==> src/rtl/gray_angle_stepper_ctrl.sv <==
// Gray-coded angle position sequencer: accepts a target sector and walks
// the 3-bit Gray position bus one step at a time at a programmable rate.
module gray_angle_stepper_ctrl #(
  parameter int STEP_DIV = 4
) (
  input  logic       clk,
  input  logic       rst_n,
  input  logic       cmd_valid,
  output logic       cmd_ready,
  input  logic [2:0] cmd_target,
  input  logic       cmd_mode,
  input  logic       abort,
  output logic [2:0] one_hot,
  output logic [2:0] pos_idx,
  output logic       dir,
  output logic       step_pulse,
  output logic       busy,
  output logic       done
);

  localparam int CW = (STEP_DIV > 1) ? $clog2(STEP_DIV) : 1;
  localparam logic [CW-1:0] TC = CW'(STEP_DIV - 1);

  typedef enum logic [1:0] {
    IDLE,
    PLAN,
    STEP_WAIT,
    DONE
  } state_e;

  state_e        state_q, state_d;
  logic [2:0]    tgt_q, tgt_d;
  logic          mode_q, mode_d;
  logic [CW-1:0] cnt_q, cnt_d;
  logic [2:0]    steps_q, steps_d;
  logic [2:0]    pos_q, pos_d;
  logic          dir_q, dir_d;
  logic          step_q, step_d;
  logic          done_q, done_d;
  logic [2:0]    gray_q, gray_d;
  logic [2:0]    delta;

  function automatic logic [2:0] to_gray(input logic [2:0] v);
    return v ^ (v >> 1);
  endfunction

  assign delta = tgt_q - pos_q;

  always_comb begin
    state_d = state_q;
    tgt_d   = tgt_q;
    mode_d  = mode_q;
    cnt_d   = cnt_q;
    steps_d = steps_q;
    pos_d   = pos_q;
    dir_d   = dir_q;
    step_d  = 1'b0;
    case (state_q)
      IDLE: begin
        if (cmd_valid) begin
          tgt_d   = cmd_target;
          mode_d  = cmd_mode;
          state_d = PLAN;
        end
      end
      PLAN: begin
        cnt_d = '0;
        // delta of exactly 4 is a tie and resolves clockwise
        if (mode_q || delta <= 3'd4) begin
          dir_d   = 1'b1;
          steps_d = delta;
        end else begin
          dir_d   = 1'b0;
          steps_d = 3'd0 - delta;
        end
        if (abort || steps_d == 3'd0) begin
          state_d = DONE;
        end else begin
          state_d = STEP_WAIT;
        end
      end
      STEP_WAIT: begin
        if (abort) begin
          cnt_d   = '0;
          state_d = DONE;
        end else if (cnt_q == TC) begin
          cnt_d   = '0;
          pos_d   = dir_q ? pos_q + 3'd1 : pos_q - 3'd1;
          step_d  = 1'b1;
          steps_d = steps_q - 3'd1;
          if (steps_d == 3'd0) begin
            state_d = DONE;
          end
        end else begin
          cnt_d = cnt_q + CW'(1);
        end
      end
      DONE: begin
        state_d = IDLE;
      end
      default: begin
        state_d = IDLE;
      end
    endcase
    done_d = (state_d == DONE);
    gray_d = to_gray(pos_d);
  end

  always_ff @(posedge clk or negedge rst_n) begin
    if (!rst_n) begin
      state_q <= IDLE;
      tgt_q   <= '0;
      mode_q  <= 1'b0;
      cnt_q   <= '0;
      steps_q <= '0;
      pos_q   <= '0;
      dir_q   <= 1'b0;
      step_q  <= 1'b0;
      done_q  <= 1'b0;
      gray_q  <= '0;
    end else begin
      state_q <= state_d;
      tgt_q   <= tgt_d;
      mode_q  <= mode_d;
      cnt_q   <= cnt_d;
      steps_q <= steps_d;
      pos_q   <= pos_d;
      dir_q   <= dir_d;
      step_q  <= step_d;
      done_q  <= done_d;
      gray_q  <= gray_d;
    end
  end

  assign cmd_ready  = (state_q == IDLE);
  assign busy       = (state_q != IDLE);
  assign one_hot    = gray_q;
  assign pos_idx    = pos_q;
  assign dir        = dir_q;
  assign step_pulse = step_q;
  assign done       = done_q;

endmodule

==> config.mk <==
export PLATFORM = ihp-sg13g2
export DESIGN_NAME = gray_angle_stepper_ctrl
export DESIGN_NICKNAME = d
export VERILOG_FILES = /design/src/rtl/gray_angle_stepper_ctrl.sv
export SDC_FILE = /design/constraint.sdc
export NUM_CORES = 1
export LEC_CHECK = 0
export BUFFER_PORTS_ARGS = -buffer_cell sg13g2_buf_2
export CORE_AREA = 18 18 85 88
export CTS_CLUSTER_DIAMETER = 30
export DETAILED_ROUTE_END_ITERATION = 10
export DIE_AREA = 0 0 103 106
export HOLD_SLACK_MARGIN = 0.02
export PLACE_DENSITY = 0.77
export SYNTH_ARGS = -nofsm -noshare
export SYNTH_HDL_FRONTEND = slang
export SYNTH_SLANG_ARGS = --single-unit
==> constraint.sdc <==
create_clock -name clk -period 2.6 [get_ports clk]
set_input_delay 0.26 -clock clk [delete_from_list [all_inputs] [get_ports clk]]
set_output_delay 0.26 -clock clk [all_outputs]
set_load 0.02 [all_outputs]
==> ihp-sg13g2_excerpts/config.mk <==
# From ihp-sg13g2/config.mk (excerpt)
# A value set with ?= is a default, which the design's own settings replace.
export DONT_USE_CELLS += \
sg13g2_lgcp_1 \
sg13g2_sighold \
sg13g2_slgcp_1 \
sg13g2_dfrbp_2
export IO_PLACER_V ?= Metal2
export IO_PLACER_H ?= Metal3
export CORE_MARGIN ?= 17.5
export PLACE_DENSITY ?= 0.65
export MIN_ROUTING_LAYER    ?= Metal2
export MAX_ROUTING_LAYER    ?= Metal5
==> ihp-sg13g2_excerpts/tech.lef <==
# From ihp-sg13g2/lef/sg13g2_tech.lef (excerpt)
LAYER Metal2
  TYPE ROUTING ;
  DIRECTION VERTICAL ;
  PITCH 0.48 ;
  WIDTH 0.20 ;
END Metal2
LAYER Metal3
  TYPE ROUTING ;
  DIRECTION HORIZONTAL ;
  PITCH 0.42 ;
  WIDTH 0.20 ;
END Metal3
LAYER Metal4
  TYPE ROUTING ;
  DIRECTION VERTICAL ;
  PITCH 0.48 ;
  WIDTH 0.20 ;
END Metal4
LAYER Metal5
  TYPE ROUTING ;
  DIRECTION HORIZONTAL ;
  PITCH 0.42 ;
  WIDTH 0.20 ;
END Metal5
# From ihp-sg13g2/lef/sg13g2_stdcell.lef (excerpt)
SITE CoreSite
  CLASS CORE ;
  SIZE 0.48 BY 3.78 ;
END CoreSite
==> ihp-sg13g2_excerpts/setRC.tcl <==
# From ihp-sg13g2/setRC.tcl (excerpt)
# Resistance in kohm and capacitance in pF, per um of wire. Final timing uses extracted values instead.
set_layer_rc -layer Metal2 -resistance 2.53519E-03 -capacitance 1.69121E-04
set_layer_rc -layer Metal3 -resistance 1.54329E-03 -capacitance 1.82832E-04
set_layer_rc -layer Metal4 -resistance 6.31424E-04 -capacitance 1.66454E-04
set_layer_rc -layer Metal5 -resistance 6.84051E-04 -capacitance 8.57431E-05
set_wire_rc -signal -resistance 2.07259E-03 -capacitance 1.73072E-04
set_wire_rc -clock -resistance 2.48603E-03 -capacitance 1.44812E-04
==> ihp-sg13g2_excerpts/cells.lib <==
/* An excerpt, not the whole library; the values are those that the flow read. Cells: for some kinds
   of gate, the type with the most total area after synthesis of run 1. It also covers part of the
   worst setup path after synthesis of run 1. Delay tables are given for some arcs of that path, cut
   to the rows and columns near its slews and loads. Of an arc's conditions, only those that set its
   delay on the path are kept. Other cells, attributes and tables are omitted. */
/* ihp-sg13g2/lib/sg13g2_stdcell_typ_1p20V_25C.lib */
library (sg13g2_stdcell_typ_1p20V_25C) {
  delay_model : table_lookup;
  capacitive_load_unit (1,pf);
  leakage_power_unit : "1pW";
  time_unit : "1ns";
  voltage_unit : "1V";
  nom_temperature : 25;
  nom_voltage : 1.2;
  operating_conditions (sg13g2_stdcell_typ_1p20V_25C) {
    process : 1;
    temperature : 25;
    voltage : 1.2;
  }
  lu_table_template (TIMING_DELAY_7x7ds1) {
    variable_1 : input_net_transition;
    variable_2 : total_output_net_capacitance;
  }
  cell (sg13g2_a21oi_2) {
    area : 14.5152;
    pin (Y) {
      direction : "output";
      function : "!((A1*A2)+B1)";
      timing () {
        related_pin : "A1";
        timing_sense : negative_unate;
        timing_type : combinational;
        cell_rise (TIMING_DELAY_7x7ds1) {
          index_1 ("0.0186, 0.0966");
          index_2 ("0.001, 0.0468");
          values ( \
            "0.0426892, 0.17852", \
            "0.0672979, 0.210893" \
          );
        }
      }
    }
    pin (A1) {
      direction : "input";
      capacitance : 0.00581304;
    }
    pin (A2) {
      direction : "input";
      capacitance : 0.00608028;
    }
    pin (B1) {
      direction : "input";
      capacitance : 0.00564011;
    }
  }
  cell (sg13g2_buf_8) {
    area : 23.5872;
    pin (X) {
      direction : "output";
      function : "A";
      timing () {
        related_pin : "A";
        timing_sense : positive_unate;
        timing_type : combinational;
        cell_rise (TIMING_DELAY_7x7ds1) {
          index_1 ("0.0966, 0.174");
          index_2 ("0.001, 0.1872");
          values ( \
            "0.0936785, 0.167695", \
            "0.118276, 0.194256" \
          );
        }
      }
    }
    pin (A) {
      direction : "input";
      capacitance : 0.00856578;
    }
  }
  cell (sg13g2_dfrbpq_1) {
    area : 48.9888;
    cell_leakage_power : 510.516;
    pin (Q) {
      direction : "output";
      function : "IQ";
      timing () {
        related_pin : "CLK";
        timing_sense : non_unate;
        timing_type : rising_edge;
        cell_rise (TIMING_DELAY_7x7ds1) {
          index_1 ("0.0186, 0.0966, 0.174");
          index_2 ("0.0234, 0.039, 0.0648");
          values ( \
            "0.221556, 0.264872, 0.336742", \
            "0.259702, 0.303134, 0.374646", \
            "0.28525, 0.328671, 0.400172" \
          );
        }
      }
    }
    pin (CLK) {
      direction : "input";
      capacitance : 0.00276968;
    }
    pin (D) {
      direction : "input";
      capacitance : 0.00141962;
    }
    pin (RESET_B) {
      direction : "input";
      capacitance : 0.00508666;
    }
    ff (IQ,IQN) {
      clear : "RESET_B'";
      clocked_on : "CLK";
      next_state : "D";
    }
  }
  cell (sg13g2_mux2_1) {
    area : 18.144;
    cell_leakage_power : 246.339;
    pin (X) {
      direction : "output";
      function : "(!S*A0)+(S*A1)";
    }
    pin (A0) {
      direction : "input";
      capacitance : 0.00278055;
    }
    pin (A1) {
      direction : "input";
      capacitance : 0.00288461;
    }
    pin (S) {
      direction : "input";
      capacitance : 0.00505031;
    }
  }
  cell (sg13g2_nor2b_2) {
    area : 12.7008;
    pin (Y) {
      direction : "output";
      function : "!(A+!B_N)";
      timing () {
        related_pin : "B_N";
        timing_sense : positive_unate;
        timing_type : combinational;
        cell_rise (TIMING_DELAY_7x7ds1) {
          index_1 ("0.0186, 0.0966, 0.174");
          index_2 ("0.001, 0.0468, 0.078");
          values ( \
            "0.0785573, 0.213982, 0.30378", \
            "0.116584, 0.252127, 0.34221", \
            "0.14183, 0.278166, 0.368214" \
          );
        }
      }
    }
    pin (A) {
      direction : "input";
      capacitance : 0.00567165;
    }
    pin (B_N) {
      direction : "input";
      capacitance : 0.00268047;
    }
  }
  cell (sg13g2_o21ai_1) {
    area : 9.072;
    cell_leakage_power : 126.64;
    pin (Y) {
      direction : "output";
      function : "!((A1+A2)*B1)";
      timing () {
        related_pin : "A1";
        timing_sense : negative_unate;
        timing_type : combinational;
        cell_fall (TIMING_DELAY_7x7ds1) {
          index_1 ("0.0186, 0.0966, 0.174");
          index_2 ("0.001, 0.0234");
          values ( \
            "0.0463427, 0.141384", \
            "0.0732122, 0.176555", \
            "0.089886, 0.206298" \
          );
        }
      }
    }
    pin (A1) {
      direction : "input";
      capacitance : 0.00337155;
    }
    pin (A2) {
      direction : "input";
      capacitance : 0.0033406;
    }
    pin (B1) {
      direction : "input";
      capacitance : 0.00320963;
    }
  }
  cell (sg13g2_or3_1) {
    area : 12.7008;
    pin (X) {
      direction : "output";
      function : "(A+B+C)";
      timing () {
        related_pin : "B";
        timing_sense : positive_unate;
        timing_type : combinational;
        cell_fall (TIMING_DELAY_7x7ds1) {
          index_1 ("0.0186, 0.0966, 0.174");
          index_2 ("0.001, 0.0234");
          values ( \
            "0.128107, 0.203094", \
            "0.156272, 0.231527", \
            "0.177169, 0.254006" \
          );
        }
      }
    }
    pin (A) {
      direction : "input";
      capacitance : 0.00259423;
    }
    pin (B) {
      direction : "input";
      capacitance : 0.00252763;
    }
    pin (C) {
      direction : "input";
      capacitance : 0.00240308;
    }
  }
  cell (sg13g2_xnor2_1) {
    area : 14.5152;
    cell_leakage_power : 194.767;
    pin (Y) {
      direction : "output";
      function : "!(A^B)";
      timing () {
        related_pin : "B";
        timing_sense : positive_unate;
        timing_type : combinational;
        when : "A";
        cell_fall (TIMING_DELAY_7x7ds1) {
          index_1 ("0.0186, 0.0966");
          index_2 ("0.001, 0.0234");
          values ( \
            "0.0719399, 0.16319", \
            "0.103958, 0.197621" \
          );
        }
      }
    }
    pin (A) {
      direction : "input";
      capacitance : 0.00562179;
    }
    pin (B) {
      direction : "input";
      capacitance : 0.00508831;
    }
  }
}
After elaboration in Yosys (flattened, before gate mapping)
Index checks and enable logic that the tools add are counted.

Bits in registers: 20.

$add $sub $neg: 6. Order comparisons: 1. Eq/ne operators: 7. Multiplexer cells: 22. Bitwise logic cells: 1. Reduce and logical (&&, ||, !) cells: 9.

Operators with widths (number): 3-bit 2-to-1 mux (8); 2-bit 2-to-1 mux (6); 2-bit == test, second input constant (4); 2-bit one-hot mux with 4 select lines (1); 3-bit logical NOT (2); 3-bit one-hot mux with 2 select lines (1); 3-bit by 1-bit subtractor with 3-bit output, second input constant (2); 1-bit 2-to-1 mux (5); 2-bit inequality test, second input constant (2); 2-bit one-hot mux with 2 select lines (1); 2-bit nonzero test (2); 3-bit by 1-bit adder with 3-bit output, second input constant (1); 3-bit <= comparator, second input constant (1); 3-bit AND reduction (1); 1-bit by 3-bit subtractor with 3-bit output, first input constant (1); 3-bit subtractor (1); 3-bit by 2-bit bitwise XOR with 3-bit output (1); 2-bit by 1-bit adder with 2-bit output, second input constant (1); 2-bit by 1-bit == test with 1-bit output, second input constant (1); 2-bit logical NOT (1); 1-bit logical OR (2); 2-bit AND reduction (1).

Longest topological paths before layout
Gate-level depths: netlist of run 1.

Depth in word-level cells: 10. Gate-level depth with buffers: 6.

Least setup slack after synthesis of run 1
Ideal clock, no wire load.

Path type: register to register. From: reg pos_q[0] (netlist: pos_idx[0]). To: reg steps_q[2]. Setup time: 0.124 ns. Arrival time: 0.918 ns. Setup slack: 1.558 ns. Cell stages (with the launch flop): 7. Cells stage by stage: dfrbpq_1 > buf_8 > nor2b_2 > o21ai_1 > xnor2_1 > or3_1 > a21oi_2.

Cells in the longest elaborated chain, start to end: 6. Elaborated cells between the ends (all ways): 7. Those cells by class: add/sub: 2; order compare: 1; mux: 3; reduce/logical: 1.

Ends and longest elaborated chain: from (decl) (RTL line 36) `logic [2:0] pos_q, pos_d;`; from (signal assigned) (RTL line 127) `pos_q <= pos_d;`; 3-bit subtractor (*) (RTL line 47) `assign delta = tgt_q - pos_q;`; 3-bit <= comparator (RTL line 69) `if (mode_q || delta <= 3'd4) begin`; 1-bit logical OR (RTL line 69); 3-bit 2-to-1 mux (*) (RTL line 69); 3-bit 2-to-1 mux (*) (RTL line 58) `case (state_q)`; 3-bit one-hot mux with 2 select lines (*) (RTL line 58); to (signal assigned) (RTL line 126) `steps_q <= steps_d;`; to (decl) (RTL line 35) `logic [2:0] steps_q, steps_d;`.

Mark *: on every way between the ends. The rest lies on a longest branch, timed or not. The select of a mux whose other input is x is not followed. A chain may end at the register's enable or synchronous reset.

Worst setup path in the final report of run 1
From: reg state_q[1]. To: reg state_q[0].

Cells in the longest elaborated chain, start to end: 2. Elaborated cells between the ends (all ways): 5. Those cells by class: eq/ne: 3; mux: 1; reduce/logical: 1.

Ends and longest elaborated chain: from (decl) (RTL line 31) `state_e state_q, state_d;`; from (signal assigned) (RTL line 122) `state_q <= state_d;`; 2-bit == test (tied with other cells) (RTL line 58); 2-bit one-hot mux with 4 select lines (*) (RTL line 58); via state_d[0] (RTL line 31).

The timed path passes the listed nets; every way through them passes the cells marked *.

Use of the excerpt's cells after synthesis of run 1
Instances and area: dfrbpq_1 (number 19, total area 930.8 um^2); xnor2_1 (number 7, total area 101.6 um^2); mux2_1 (number 5, total area 90.7 um^2); o21ai_1 (number 9, total area 81.6 um^2); or3_1 (number 2, total area 25.4 um^2); buf_8 (number 1, total area 23.6 um^2); a21oi_2 (number 1, total area 14.5 um^2); nor2b_2 (number 1, total area 12.7 um^2); types not in the excerpt (22) (number 63, total area 627.7 um^2); all cells (number 108, total area 1908.6 um^2).

Slew, load and delay along the worst setup path after synthesis of run 1
Ideal clock, no wire load.

Path type: register to register. Clock arrival at the launching flip-flop: 0.0000 ns.

Arc by arc: dfrbpq_1 (pins CLK to Q, transitions rise to rise, input transition 0.0000 ns, load capacitance 0.0287 pF, arc delay 0.2272 ns); buf_8 (pins A to X, transitions rise to rise, input transition 0.1244 ns, load capacitance 0.0290 pF, arc delay 0.1137 ns); nor2b_2 (pins B_N to Y, transitions rise to rise, input transition 0.0326 ns, load capacitance 0.0210 pF, arc delay 0.1447 ns); o21ai_1 (pins A1 to Y, transitions rise to fall, input transition 0.1069 ns, load capacitance 0.0051 pF, arc delay 0.0945 ns); xnor2_1 (pins B to Y, transitions fall to fall, input transition 0.0582 ns, load capacitance 0.0084 pF, arc delay 0.1186 ns); or3_1 (pins B to X, transitions fall to fall, input transition 0.0836 ns, load capacitance 0.0059 pF, arc delay 0.1679 ns); a21oi_2 (pins A1 to Y, transitions fall to rise, input transition 0.0430 ns, load capacitance 0.0014 pF, arc delay 0.0516 ns).

Arrival time: 0.9182 ns. Required time: 2.4765 ns. Setup slack: 1.5582 ns.

==> impl_metrics.prom, run 1 <==
# TYPE chip_impl_metric gauge
chip_impl_metric{name="boundaryPins",unit=""} 19
chip_impl_metric{name="seq_power_share",unit="%"} 53.5
chip_impl_metric{name="numPortBuffers",unit=""} 18
chip_impl_metric{name="power.clock.fraction",unit="%"} 8.6
chip_impl_metric{name="grt_first_pass_wirelength",unit="microns"} 5480
chip_impl_metric{name="worst_ep_required",unit="ns"} 2.67
chip_impl_metric{name="max-vdd-ir-drop",unit="V"} 0.00672
chip_impl_metric{name="setup_violations",unit=""} 0
chip_impl_info{name="clock_tree_from_tritoncts",value="built"} 1
chip_impl_metric{name="drive_above_1_share",unit="%"} 21.8
chip_impl_metric{name="power",unit="mW"} 1.20
chip_impl_metric{name="average_via_count_per_standard_cell",unit=""} 6.15
chip_impl_metric{name="cts-hold-fix-buffers",unit=""} 0
chip_impl_metric{name="cts.clk_slew.worst_paths",unit="ns"} 0.06
chip_impl_metric{name="p_leak",unit="nW"} 161
chip_impl_info{name="rsz0062_at_grt",value="no"} 1
chip_impl_metric{name="firstDrtPassIters",unit=""} 4
chip_impl_metric{name="residual_drc_count",unit=""} 0
chip_impl_metric{name="drt-initial-drc-count",unit=""} 86
chip_impl_metric{name="cts_setup_buffers",unit=""} 0
chip_impl_metric{name="tapcell.inserted",unit=""} 0
chip_impl_info{name="timing.critical_path.cells",value="buf_1, nor2b_1, nor2b_1, nand4_1, nand4_1"} 1
chip_impl_info{name="yosysMostFrequentCell",value="dfrbpq_1"} 1
chip_impl_metric{name="post-route-util",unit="%"} 46.4
chip_impl_metric{name="worstMarginPinSlew",unit="ns"} 0.233
chip_impl_metric{name="synth_top_area_share",unit="%"} 48.8
chip_impl_metric{name="detailed_place_hpwl",unit="microns"} 2620
chip_impl_info{name="synthTopCellsByArea",value="dfrbpq_1 49%, xnor2_1 5.3%, mux2_1 4.8%"} 1
chip_impl_metric{name="synthesis.area_per_instance",unit="sq um"} 17.7
chip_impl_info{name="clockRootBuffer",value="buf_2"} 1
chip_impl_metric{name="share_of_synthesized_area_occupied_by_flip_flops_and_latches",unit="%"} 48.8
chip_impl_metric{name="worst_path_largest_cell_delay",unit="ns"} 0.27
chip_impl_metric{name="die_ar",unit="sq um"} 10900
chip_impl_metric{name="drv_slew",unit=""} 0
chip_impl_metric{name="final_net_count",unit=""} 142
chip_impl_metric{name="post-route-period-util",unit="%"} 45.0
chip_impl_metric{name="synthesized_netlist_cell_count",unit=""} 108
chip_impl_metric{name="synthesis.nets",unit=""} 116
chip_impl_metric{name="antennaDiodeCount",unit=""} 0
chip_impl_metric{name="synth_area",unit="sq um"} 1910
chip_impl_metric{name="finalNonFillerCells",unit=""} 133
chip_impl_metric{name="place_congestion",unit=""} 0.467
chip_impl_metric{name="antenna_found_initial",unit=""} 0
chip_impl_metric{name="critPathMaxFanout",unit=""} 7
chip_impl_metric{name="finalHoldViolCount",unit=""} 0
chip_impl_metric{name="area_delta_synth_final",unit="%"} 10.4
chip_impl_info{name="crit_family",value="simple AND/OR/NAND/NOR gates"} 1
chip_impl_metric{name="number_of_global_route_vias_before_repair",unit=""} 834
chip_impl_metric{name="minimum_clock_period",unit="ns"} 1.17
chip_impl_metric{name="netlist-cell-type-count",unit=""} 30
chip_impl_metric{name="grt_overflow",unit=""} 0
chip_impl_metric{name="power.density_cell_area",unit="nW/um^2"} 568
chip_impl_info{name="worstHoldPathType",value="in -> reg"} 1
chip_impl_metric{name="wl",unit="microns"} 3300
chip_impl_metric{name="worst_slack_at_placement",unit="ns"} 1.45
chip_impl_metric{name="cts-htree-levels",unit=""} 2
chip_impl_metric{name="crit_arrival",unit="ns"} 1.24
chip_impl_metric{name="starting_utilization_of_the_core_area",unit="%"} 42.0
chip_impl_metric{name="groute.usage.overall",unit="%"} 4.75
chip_impl_metric{name="postPlaceCellArea",unit="sq um"} 2060
chip_impl_info{name="timing.setup.critical_path_class",value="reg -> reg"} 1
chip_impl_metric{name="chipWidth",unit="microns"} 103
chip_impl_info{name="critical_path.startpoint",value="state_q[1]"} 1
chip_impl_metric{name="timing.slew.headroom",unit="%"} 90.7
chip_impl_metric{name="place_inst",unit=""} 127
chip_impl_metric{name="setup_ws",unit="ns"} 1.43
chip_impl_info{name="worstReg2RegStart",value="state_q[1]"} 1
chip_impl_metric{name="intPower",unit="mW"} 0.813
chip_impl_metric{name="power.net_switching",unit="mW"} 0.383
chip_impl_metric{name="clock_skew",unit="ns"} 0.00803
chip_impl_metric{name="dieHeight",unit="microns"} 106
chip_impl_metric{name="cp.buffers_inverters",unit=""} 1
chip_impl_info{name="yosys_most_used_dff",value="dfrbpq_1"} 1
chip_impl_metric{name="finalInstanceArea",unit="sq um"} 2110
chip_impl_metric{name="timing.fmax",unit="MHz"} 854
chip_impl_metric{name="grt_max_degree",unit=""} 9
chip_impl_metric{name="drt.antenna.violating_nets",unit=""} 0
chip_impl_metric{name="tritoncts_num_sinks",unit=""} 19
chip_impl_metric{name="ys_seq_elements",unit=""} 19
chip_impl_metric{name="hold_slack",unit="ns"} 0.254
chip_impl_info{name="worstHoldStart",value="cmd_target[2]"} 1
chip_impl_metric{name="clk-insertion-delay-late",unit="ns"} 0.19
chip_impl_metric{name="coreArea",unit="sq um"} 4540
chip_impl_metric{name="tritoncts_buffer_count",unit=""} 5
chip_impl_metric{name="std_cell_rows",unit=""} 18
chip_impl_metric{name="detailed_route_wire_length_per_cell",unit="microns"} 24.8
chip_impl_info{name="yosys.area.top_type",value="dfrbpq_1"} 1
chip_impl_metric{name="power.combinational.fraction",unit="%"} 37.8
chip_impl_metric{name="finalSetupTns",unit="ns"} 0
chip_impl_metric{name="power_switching_share",unit="%"} 32.0
chip_impl_metric{name="via_count",unit=""} 818
chip_impl_metric{name="maxCapViolCount",unit=""} 0
chip_impl_metric{name="yosysWarnings",unit=""} 1
chip_impl_info{name="ys_top_cells_by_count",value="19 x dfrbpq_1, 9 x o21ai_1, 7 x inv_1, 7 x xnor2_1"} 1
chip_impl_metric{name="cts.repair.resized",unit=""} 0
chip_impl_info{name="worstSetupEndpointType",value="register"} 1
chip_impl_info{name="run_status",value="complete, no violations"} 1
chip_impl_info{name="worst_setup_path_start_kind",value="register"} 1
chip_impl_metric{name="cts_max_path_buffers",unit=""} 2
chip_impl_metric{name="drv_fanout",unit=""} 0
chip_impl_info{name="critical_path.slowest_cell",value="dfrbpq_1"} 1
[worst register-to-register path, stage delays in order (launching register included)]
cell	delay, ns
dfrbpq_1	0.27
buf_1	0.19
nor2b_1	0.15
nor2b_1	0.15
nand4_1	0.20
nand4_1	0.09
[layer usage]
metal	wire [microns]	track usage (%)	vias up	part of all wire, %
Metal1	-	-	439	-
Metal2	1930	13.0	371	58
Metal3	1350	6.92	8	41
Metal4	21	0	0	0.64
Metal5	0	0	-	0
[power by group through the flow]
stage	Sequential, mW	Combinational [mW]	Clock, mW
floorplan	0.645	0.334	0
global placement	0.640	0.431	0
detailed placement	0.646	0.452	0
CTS	0.639	0.455	0.105
global route	0.652	0.505	0.117
finish	0.640	0.453	0.103
[sequential cells by signal, summed over array words and instances (netlist names)]
register / count
cnt_q: 2
dir: 1
done: 1
mode_q: 1
one_hot: 3
pos_idx: 2
state_q: 2
step_pulse: 1
steps_q: 3
tgt_q: 3
[cell families after synthesis]
group                     count (synthesis)  synth area share, %
and+or+nand+nor                          39                 21.0
AOI/OAI and AO/OA                        22                 12.0
DFF                                      19                 48.8
buffers and inverters                    12                 5.13
xor gates and xnor gates                 11                 8.37
muxes                                     5                 4.75
[placed cells by master, fill, tap and decap left out, drive strengths merged, types with 3 or more instances in the layout]
master,count
nand2b,7
mux2,5
nand3b,3
xnor2,7
o21ai,9
a22oi,3
dfrbpq,19
nor2b,7
a21oi,6
buf,29
xor2,4
nand2,5
nor3,4
inv,8
[area by class of cell]
type | instances | area (sq um)
Fill cell | 273 | 2430
Sequential cell | 19 | 931
Multi-Input combinational cell | 77 | 880
Timing Repair Buffer | 24 | 207
Clock buffer | 5 | 45.4
Inverter | 7 | 38.1
Clock inverter | 1 | 5.44
[path summary, 6_finish.rpt]
kind                              endpoint  slack (ns)  cells past startpoint
worst max-delay path            state_q[0]        1.43                      5
worst min-delay path              tgt_q[2]        0.25                      2
max in group asynchronous       one_hot[0]        1.80                      3
worst max register to register  state_q[0]        1.43                      5
min in group asynchronous       steps_q[1]        0.30                      1
worst min register to register    tgt_q[2]        0.34                      1
(Power assumes the default switching activity.)
==> run 2, diff against run 1 <==
==> constraint.sdc (replaced) <==
create_clock -name clk -period 1.2 [get_ports clk]
set_input_delay 0.12 -clock clk [delete_from_list [all_inputs] [get_ports clk]]
set_output_delay 0.12 -clock clk [all_outputs]
set_load 0.02 [all_outputs]
==> impl_metrics.prom, run 2 (synthesized netlist as in run 1, its figures left out) <==
# TYPE chip_impl_metric gauge
chip_impl_info{name="worstHoldStart",value="cmd_mode"} 1
chip_impl_metric{name="tritoncts_num_sinks",unit=""} 19
chip_impl_info{name="layout.cells.most_common",value="buf_2"} 1
chip_impl_info{name="worstSetupEndpointType",value="register"} 1
chip_impl_metric{name="residual_drc_count",unit=""} 0
chip_impl_metric{name="power.density_cell_area",unit="nW/um^2"} 1220
chip_impl_info{name="rsz0062_at_grt",value="no"} 1
chip_impl_metric{name="die_ar",unit="sq um"} 10900
chip_impl_metric{name="p_leak",unit="nW"} 162
chip_impl_info{name="run_status",value="complete, no violations"} 1
chip_impl_metric{name="grt_first_pass_wirelength",unit="microns"} 5540
chip_impl_metric{name="cts_max_path_buffers",unit=""} 2
chip_impl_metric{name="tritoncts_buffer_count",unit=""} 5
chip_impl_metric{name="drt.antenna.violating_nets",unit=""} 0
chip_impl_metric{name="minimum_clock_period",unit="ns"} 1.04
chip_impl_metric{name="power.clock.fraction",unit="%"} 8.4
chip_impl_metric{name="grt_overflow",unit=""} 0
chip_impl_metric{name="cts.repair.resized",unit=""} 0
chip_impl_metric{name="wl",unit="microns"} 3330
chip_impl_metric{name="fillerInstances",unit=""} 267
chip_impl_metric{name="via_count",unit=""} 842
chip_impl_metric{name="number_of_global_route_vias_before_repair",unit=""} 890
chip_impl_metric{name="numPortBuffers",unit=""} 18
chip_impl_metric{name="post-route-period-util",unit="%"} 86.6
chip_impl_info{name="timing.critical_path.cells",value="nand2_2, nor3_2, a21oi_1, o21ai_1, xnor2_1"} 1
chip_impl_metric{name="cts_setup_buffers",unit=""} 0
chip_impl_metric{name="power_switching_share",unit="%"} 31.7
chip_impl_metric{name="power",unit="mW"} 2.59
chip_impl_metric{name="antenna_found_initial",unit=""} 0
chip_impl_metric{name="groute.usage.overall",unit="%"} 4.85
chip_impl_metric{name="max-vdd-ir-drop",unit="V"} 0.00606
chip_impl_metric{name="cp.buffers_inverters",unit=""} 0
chip_impl_metric{name="drv_fanout",unit=""} 0
chip_impl_info{name="clockRootBuffer",value="buf_2"} 1
chip_impl_metric{name="post-route-util",unit="%"} 46.7
chip_impl_info{name="critical_path.startpoint",value="cnt_q[0]"} 1
chip_impl_metric{name="drt-initial-drc-count",unit=""} 58
chip_impl_metric{name="detailed_route_wire_length_per_cell",unit="microns"} 24.7
chip_impl_metric{name="multi_input_combinational_cell_area",unit="sq um"} 880
chip_impl_metric{name="worst_path_largest_cell_delay",unit="ns"} 0.24
chip_impl_metric{name="timing.fmax",unit="MHz"} 962
chip_impl_info{name="timing.setup.critical_path_class",value="reg -> reg"} 1
chip_impl_metric{name="chipWidth",unit="microns"} 103
chip_impl_metric{name="place_congestion",unit=""} 0.473
chip_impl_metric{name="dieHeight",unit="microns"} 106
chip_impl_metric{name="coreArea",unit="sq um"} 4540
chip_impl_info{name="worstReg2RegStart",value="cnt_q[0]"} 1
chip_impl_info{name="critical_path.slowest_cell",value="nor3_2"} 1
chip_impl_metric{name="power.net_switching",unit="mW"} 0.821
chip_impl_info{name="clock_tree_from_tritoncts",value="built"} 1
chip_impl_metric{name="antennaDiodeCount",unit=""} 0
chip_impl_metric{name="std_cell_rows",unit=""} 18
chip_impl_info{name="worstHoldPathType",value="in -> reg"} 1
chip_impl_metric{name="finalSetupTns",unit="ns"} 0
chip_impl_metric{name="maxCapViolCount",unit=""} 0
chip_impl_metric{name="area_delta_synth_final",unit="%"} 11.1
chip_impl_info{name="mostFrequentLayoutCells",value="23 x buf_2, 19 x dfrbpq_1, 9 x o21ai_1, 8 x inv_1, 8 x buf_1"} 1
chip_impl_metric{name="grt_max_degree",unit=""} 9
chip_impl_metric{name="final_net_count",unit=""} 144
chip_impl_metric{name="cts-hold-fix-buffers",unit=""} 0
chip_impl_metric{name="firstDrtPassIters",unit=""} 4
chip_impl_metric{name="finalHoldViolCount",unit=""} 0
chip_impl_metric{name="clock_skew",unit="ns"} 0.00676
chip_impl_metric{name="intPower",unit="mW"} 1.77
chip_impl_info{name="crit_family",value="simple AND/OR/NAND/NOR gates"} 1
chip_impl_metric{name="detailed_place_hpwl",unit="microns"} 2610
chip_impl_metric{name="power.combinational.fraction",unit="%"} 38.7
chip_impl_metric{name="average_via_count_per_standard_cell",unit=""} 6.24
chip_impl_metric{name="worstMarginPinSlew",unit="ns"} 0.252
chip_impl_metric{name="setup_violations",unit=""} 0
chip_impl_metric{name="cts.clk_slew.worst_paths",unit="ns"} 0.06
chip_impl_metric{name="tapcell.inserted",unit=""} 0
chip_impl_metric{name="starting_utilization_of_the_core_area",unit="%"} 42.0
chip_impl_metric{name="timing.slew.headroom",unit="%"} 89.9
chip_impl_metric{name="seq_power_share",unit="%"} 52.9
chip_impl_metric{name="cts-htree-levels",unit=""} 2
chip_impl_metric{name="drive_above_1_share",unit="%"} 21.5
chip_impl_metric{name="drv_slew",unit=""} 0
chip_impl_metric{name="crit_arrival",unit="ns"} 1.10
chip_impl_metric{name="boundaryPins",unit=""} 19
chip_impl_metric{name="register_area",unit="sq um"} 931
chip_impl_metric{name="critPathMaxFanout",unit=""} 7
chip_impl_info{name="worst_setup_path_start_kind",value="register"} 1
chip_impl_metric{name="clk-insertion-delay-late",unit="ns"} 0.19
chip_impl_metric{name="worst_ep_required",unit="ns"} 1.26
run 2: changes by cell type in the layout (fill, tap and decap cells not counted), sizes merged:
cell | previous run | this run
buf | 29 | 31
run 2: final cells by class:
class,instances,share of cell area [%]
flip-flops and latches,19,43.9
clock buffers,5,2.14
repair buffers,26,10.4
clock inverters,1,0.257
multi-input cells,77,41.5
inverters,7,1.80
run 2: worst paths after layout:
path,end,slack (ns),depth (start not counted)
max in group asynchronous,one_hot[0],0.76,2
min in group asynchronous,dir,0.16,1
setup reg to reg,one_hot[1],0.16,5
hold / removal,mode_q,0.11,2
hold reg to reg,tgt_q[2],0.33,1
setup / recovery,one_hot[1],0.16,5
run 2: power groups by stage:
stage          combinational [mW]  clock [mW]  sequential, mW
2_1_floorplan               0.724           0            1.40
3_3_place_gp                0.970           0            1.38
3_5_place_dp                0.997           0            1.39
4_1_cts                      1.00       0.230            1.37
5_1_grt                      1.12       0.256            1.39
6_report                     1.00       0.218            1.37
run 2: through the flow:
| step | hold slack (ns) | instance area [sq um] | cells | worst slack, ns |
|---|---|---|---|---|
| after floorplan | 0.217 | 1910 | 108 | 0.158 |
| after global placement | 0.305 | 2070 | 129 | 0.210 |
| after detailed placement | 0.316 | 2070 | 129 | 0.180 |
| after CTS | 0.103 | 2120 | 135 | 0.159 |
| after global routing | 0.0818 | 2120 | 135 | 0.0649 |
| final | 0.114 | 2120 | 135 | 0.161 |
run 2: routing by layer:
metal   vias to the layer above  wire length, microns  share of wire (%)  GRT usage [%]
Metal1                      441                     -                  -              -
Metal4                        0                    64                1.9         0.0467
Metal2                      391                  1770                 53           13.0
Metal3                       10                  1490                 45           7.25
Metal5                        -                     0                  0              0
==> run 3, diff against run 2 <==
--- a/config.mk
+++ b/config.mk
@@ -12,6 +12,7 @@
 export DIE_AREA = 0 0 103 106
 export HOLD_SLACK_MARGIN = 0.02
 export PLACE_DENSITY = 0.77
+export SETUP_SLACK_MARGIN = 0.3
 export SYNTH_ARGS = -nofsm -noshare
 export SYNTH_HDL_FRONTEND = slang
 export SYNTH_SLANG_ARGS = --single-unit
==> constraint.sdc (replaced) <==
create_clock -name clk -period 1.2 [get_ports clk]
set_input_delay 0.24 -clock clk [delete_from_list [all_inputs] [get_ports clk]]
set_output_delay 0.24 -clock clk [all_outputs]
set_load 0.02 [all_outputs]
==> impl_metrics.prom, run 3 (synthesized netlist as in run 1, its figures left out) <==
# TYPE chip_impl_metric gauge
chip_impl_metric{name="antenna_found_initial",unit=""} 0
chip_impl_metric{name="power",unit="mW"} 3.04
chip_impl_metric{name="power.combinational.fraction",unit="%"} 45.7
chip_impl_metric{name="numPortBuffers",unit=""} 18
chip_impl_metric{name="groute.usage.overall",unit="%"} 4.82
chip_impl_metric{name="minimum_clock_period",unit="ns"} 1.06
chip_impl_metric{name="finalNonFillerCells",unit=""} 162
chip_impl_metric{name="clk-insertion-delay-late",unit="ns"} 0.20
chip_impl_info{name="worstHoldPathType",value="in -> reg"} 1
chip_impl_metric{name="setup_violations",unit=""} 0
chip_impl_info{name="layout.cells.most_common",value="buf_2"} 1
chip_impl_metric{name="tapcell.inserted",unit=""} 0
chip_impl_metric{name="grt_max_degree",unit=""} 8
chip_impl_metric{name="residual_drc_count",unit=""} 0
chip_impl_metric{name="grt_first_pass_wirelength",unit="microns"} 5640
chip_impl_metric{name="tritoncts_buffer_count",unit=""} 5
chip_impl_metric{name="power.net_switching",unit="mW"} 0.945
chip_impl_metric{name="wl",unit="microns"} 3680
chip_impl_metric{name="average_via_count_per_standard_cell",unit=""} 6.01
chip_impl_metric{name="drive_above_1_share",unit="%"} 35.2
chip_impl_metric{name="area_delta_synth_final",unit="%"} 31.5
chip_impl_metric{name="metal2_usage",unit="%"} 13.9
chip_impl_info{name="mostFrequentLayoutCells",value="27 x buf_2, 23 x buf_1, 13 x dfrbpq_1, 9 x o21ai_1, 8 x buf_8"} 1
chip_impl_info{name="worst_setup_path_start_kind",value="register"} 1
chip_impl_info{name="clock_tree_from_tritoncts",value="built"} 1
chip_impl_metric{name="drv_fanout",unit=""} 0
chip_impl_info{name="busiest_layer",value="Metal2"} 1
chip_impl_metric{name="final_net_count",unit=""} 169
chip_impl_metric{name="finalSetupTns",unit="ns"} 0
chip_impl_metric{name="finalInstanceArea",unit="sq um"} 2510
chip_impl_metric{name="drt.antenna.violating_nets",unit=""} 0
chip_impl_metric{name="chipWidth",unit="microns"} 103
chip_impl_metric{name="postPlaceCellArea",unit="sq um"} 2090
chip_impl_metric{name="max-vdd-ir-drop",unit="V"} 0.00920
chip_impl_metric{name="detailed_place_hpwl",unit="microns"} 2400
chip_impl_metric{name="detailed_route_wire_length_per_cell",unit="microns"} 22.7
chip_impl_metric{name="finalHoldViolCount",unit=""} 0
chip_impl_info{name="rsz0062_at_grt",value="yes"} 1
chip_impl_metric{name="use_metal3",unit="%"} 6.13
chip_impl_metric{name="dieHeight",unit="microns"} 106
chip_impl_metric{name="worst_ep_required",unit="ns"} 1.26
chip_impl_metric{name="cts-htree-levels",unit=""} 2
chip_impl_metric{name="post-route-period-util",unit="%"} 88.6
chip_impl_metric{name="die_ar",unit="sq um"} 10900
chip_impl_metric{name="worst_path_largest_cell_delay",unit="ns"} 0.22
chip_impl_metric{name="power.density_cell_area",unit="nW/um^2"} 1210
chip_impl_metric{name="via_count",unit=""} 973
chip_impl_metric{name="drv_slew",unit=""} 0
chip_impl_metric{name="intPower",unit="mW"} 2.09
chip_impl_info{name="clockRootBuffer",value="buf_2"} 1
chip_impl_metric{name="cts.clk_slew.worst_paths",unit="ns"} 0.07
chip_impl_metric{name="tritoncts_num_sinks",unit=""} 19
chip_impl_metric{name="coreArea",unit="sq um"} 4540
chip_impl_metric{name="grt_overflow",unit=""} 0
chip_impl_metric{name="place_inst",unit=""} 130
chip_impl_metric{name="power_switching_share",unit="%"} 31.1
chip_impl_metric{name="maxCapViolCount",unit=""} 0
chip_impl_info{name="timing.critical_path.cells",value="buf_8, nand2_2, nor3_2, buf_2, a21oi_2, o21ai_1, xnor2_1"} 1
chip_impl_metric{name="antennaDiodeCount",unit=""} 0
chip_impl_metric{name="timing.fmax",unit="MHz"} 941
chip_impl_metric{name="worstMarginPinSlew",unit="ns"} 0.207
chip_impl_metric{name="starting_utilization_of_the_core_area",unit="%"} 42.0
chip_impl_metric{name="hold_slack",unit="ns"} 0.222
chip_impl_metric{name="cts-hold-fix-buffers",unit=""} 0
chip_impl_metric{name="crit_arrival",unit="ns"} 1.12
chip_impl_metric{name="critPathMaxFanout",unit=""} 4
chip_impl_metric{name="seq_power_share",unit="%"} 46.1
chip_impl_metric{name="drt-initial-drc-count",unit=""} 56
chip_impl_metric{name="timing.slew.headroom",unit="%"} 91.8
chip_impl_metric{name="p_leak",unit="nW"} 145
chip_impl_metric{name="grt_util_metal4",unit="%"} 0.607
chip_impl_metric{name="cts_max_path_buffers",unit=""} 2
chip_impl_metric{name="place_congestion",unit=""} 0.471
chip_impl_metric{name="std_cell_rows",unit=""} 18
chip_impl_metric{name="clock_skew",unit="ns"} 0.0157
chip_impl_metric{name="cp.buffers_inverters",unit=""} 2
chip_impl_metric{name="number_of_global_route_vias_before_repair",unit=""} 922
chip_impl_info{name="worstSetupEndpointType",value="register"} 1
chip_impl_info{name="timing.setup.critical_path_class",value="reg -> reg"} 1
chip_impl_metric{name="boundaryPins",unit=""} 19
chip_impl_metric{name="firstDrtPassIters",unit=""} 4
chip_impl_info{name="run_status",value="complete, no violations"} 1
chip_impl_info{name="crit_family",value="flip-flops"} 1
chip_impl_metric{name="power.clock.fraction",unit="%"} 8.2
chip_impl_info{name="critical_path.slowest_cell",value="dfrbpq_2"} 1
[run 3: cell count changes in the layout (fill, tap and decap cells not counted), sizes merged]
cell	change
buf	+27
[run 3: area by class of cell]
class,instances,area [sq um]
Fill cell,244,2030
Clock buffer,7,59.9
Clock inverter,1,5.44
Multi-Input combinational cell,77,922
Inverter,7,39.9
Timing Repair Buffer,51,541
Sequential cell,19,942
[run 3: per-layer routing]
layer,routed length [microns],up-vias
Metal1,-,498
Metal2,2140,448
Metal3,1380,27
Metal4,159,0
Metal5,0,-
[run 3: metrics by stage]
| stage | util [%] | setup slack [ns] |
|---|---|---|
| floorplan | - | 0.235 |
| global placement | 46.0 | 0.150 |
| detailed placement | 46.0 | 0.116 |
| CTS | 50.6 | 0.210 |
| global route | 55.3 | 0.0892 |
| finish | 55.3 | 0.137 |
[run 3: power by group through the flow]
stage	Combinational (mW)	Clock, mW	Sequential, mW
after floorplan	0.734	0	1.41
after global placement	0.940	0	1.40
after detailed placement	0.971	0	1.40
after CTS	1.16	0.252	1.38
after global routing	1.50	0.282	1.42
final	1.39	0.250	1.40
[run 3: worst reg2reg max path, delay by kind of cell, from the launching register on]
family / cells / stage delay (ns)
DFF: 1 / 0.22
buffers and inverters: 2 / 0.21
and+or+nand+nor: 2 / 0.20
AOI/OAI and AO/OA: 2 / 0.17
xor gates and xnor gates: 1 / 0.11
[run 3: path summary, 6_finish.rpt]
check                                    from    endpoint  slack (ns)  cells after the start
worst max-delay path               state_q[1]  one_hot[1]        0.14                      7
worst min-delay path            cmd_target[2]    tgt_q[2]        0.22                      2
worst max register to register     state_q[1]  one_hot[1]        0.14                      7
worst min register to register     state_q[0]  state_q[1]        0.34                      1
max in group asynchronous               rst_n    cnt_q[1]        0.69                      2
min in group asynchronous               rst_n  one_hot[2]        0.25                      1
[run 3: what timing repair did]
item | 4_1_cts | 5_1_grt
resized for setup | 12 | 17
setup buffers | 12 | 12
hold endpoints to repair | 0 | 0
endpoints found under the setup margin | 19 | 19
pin swaps | 8 | 11
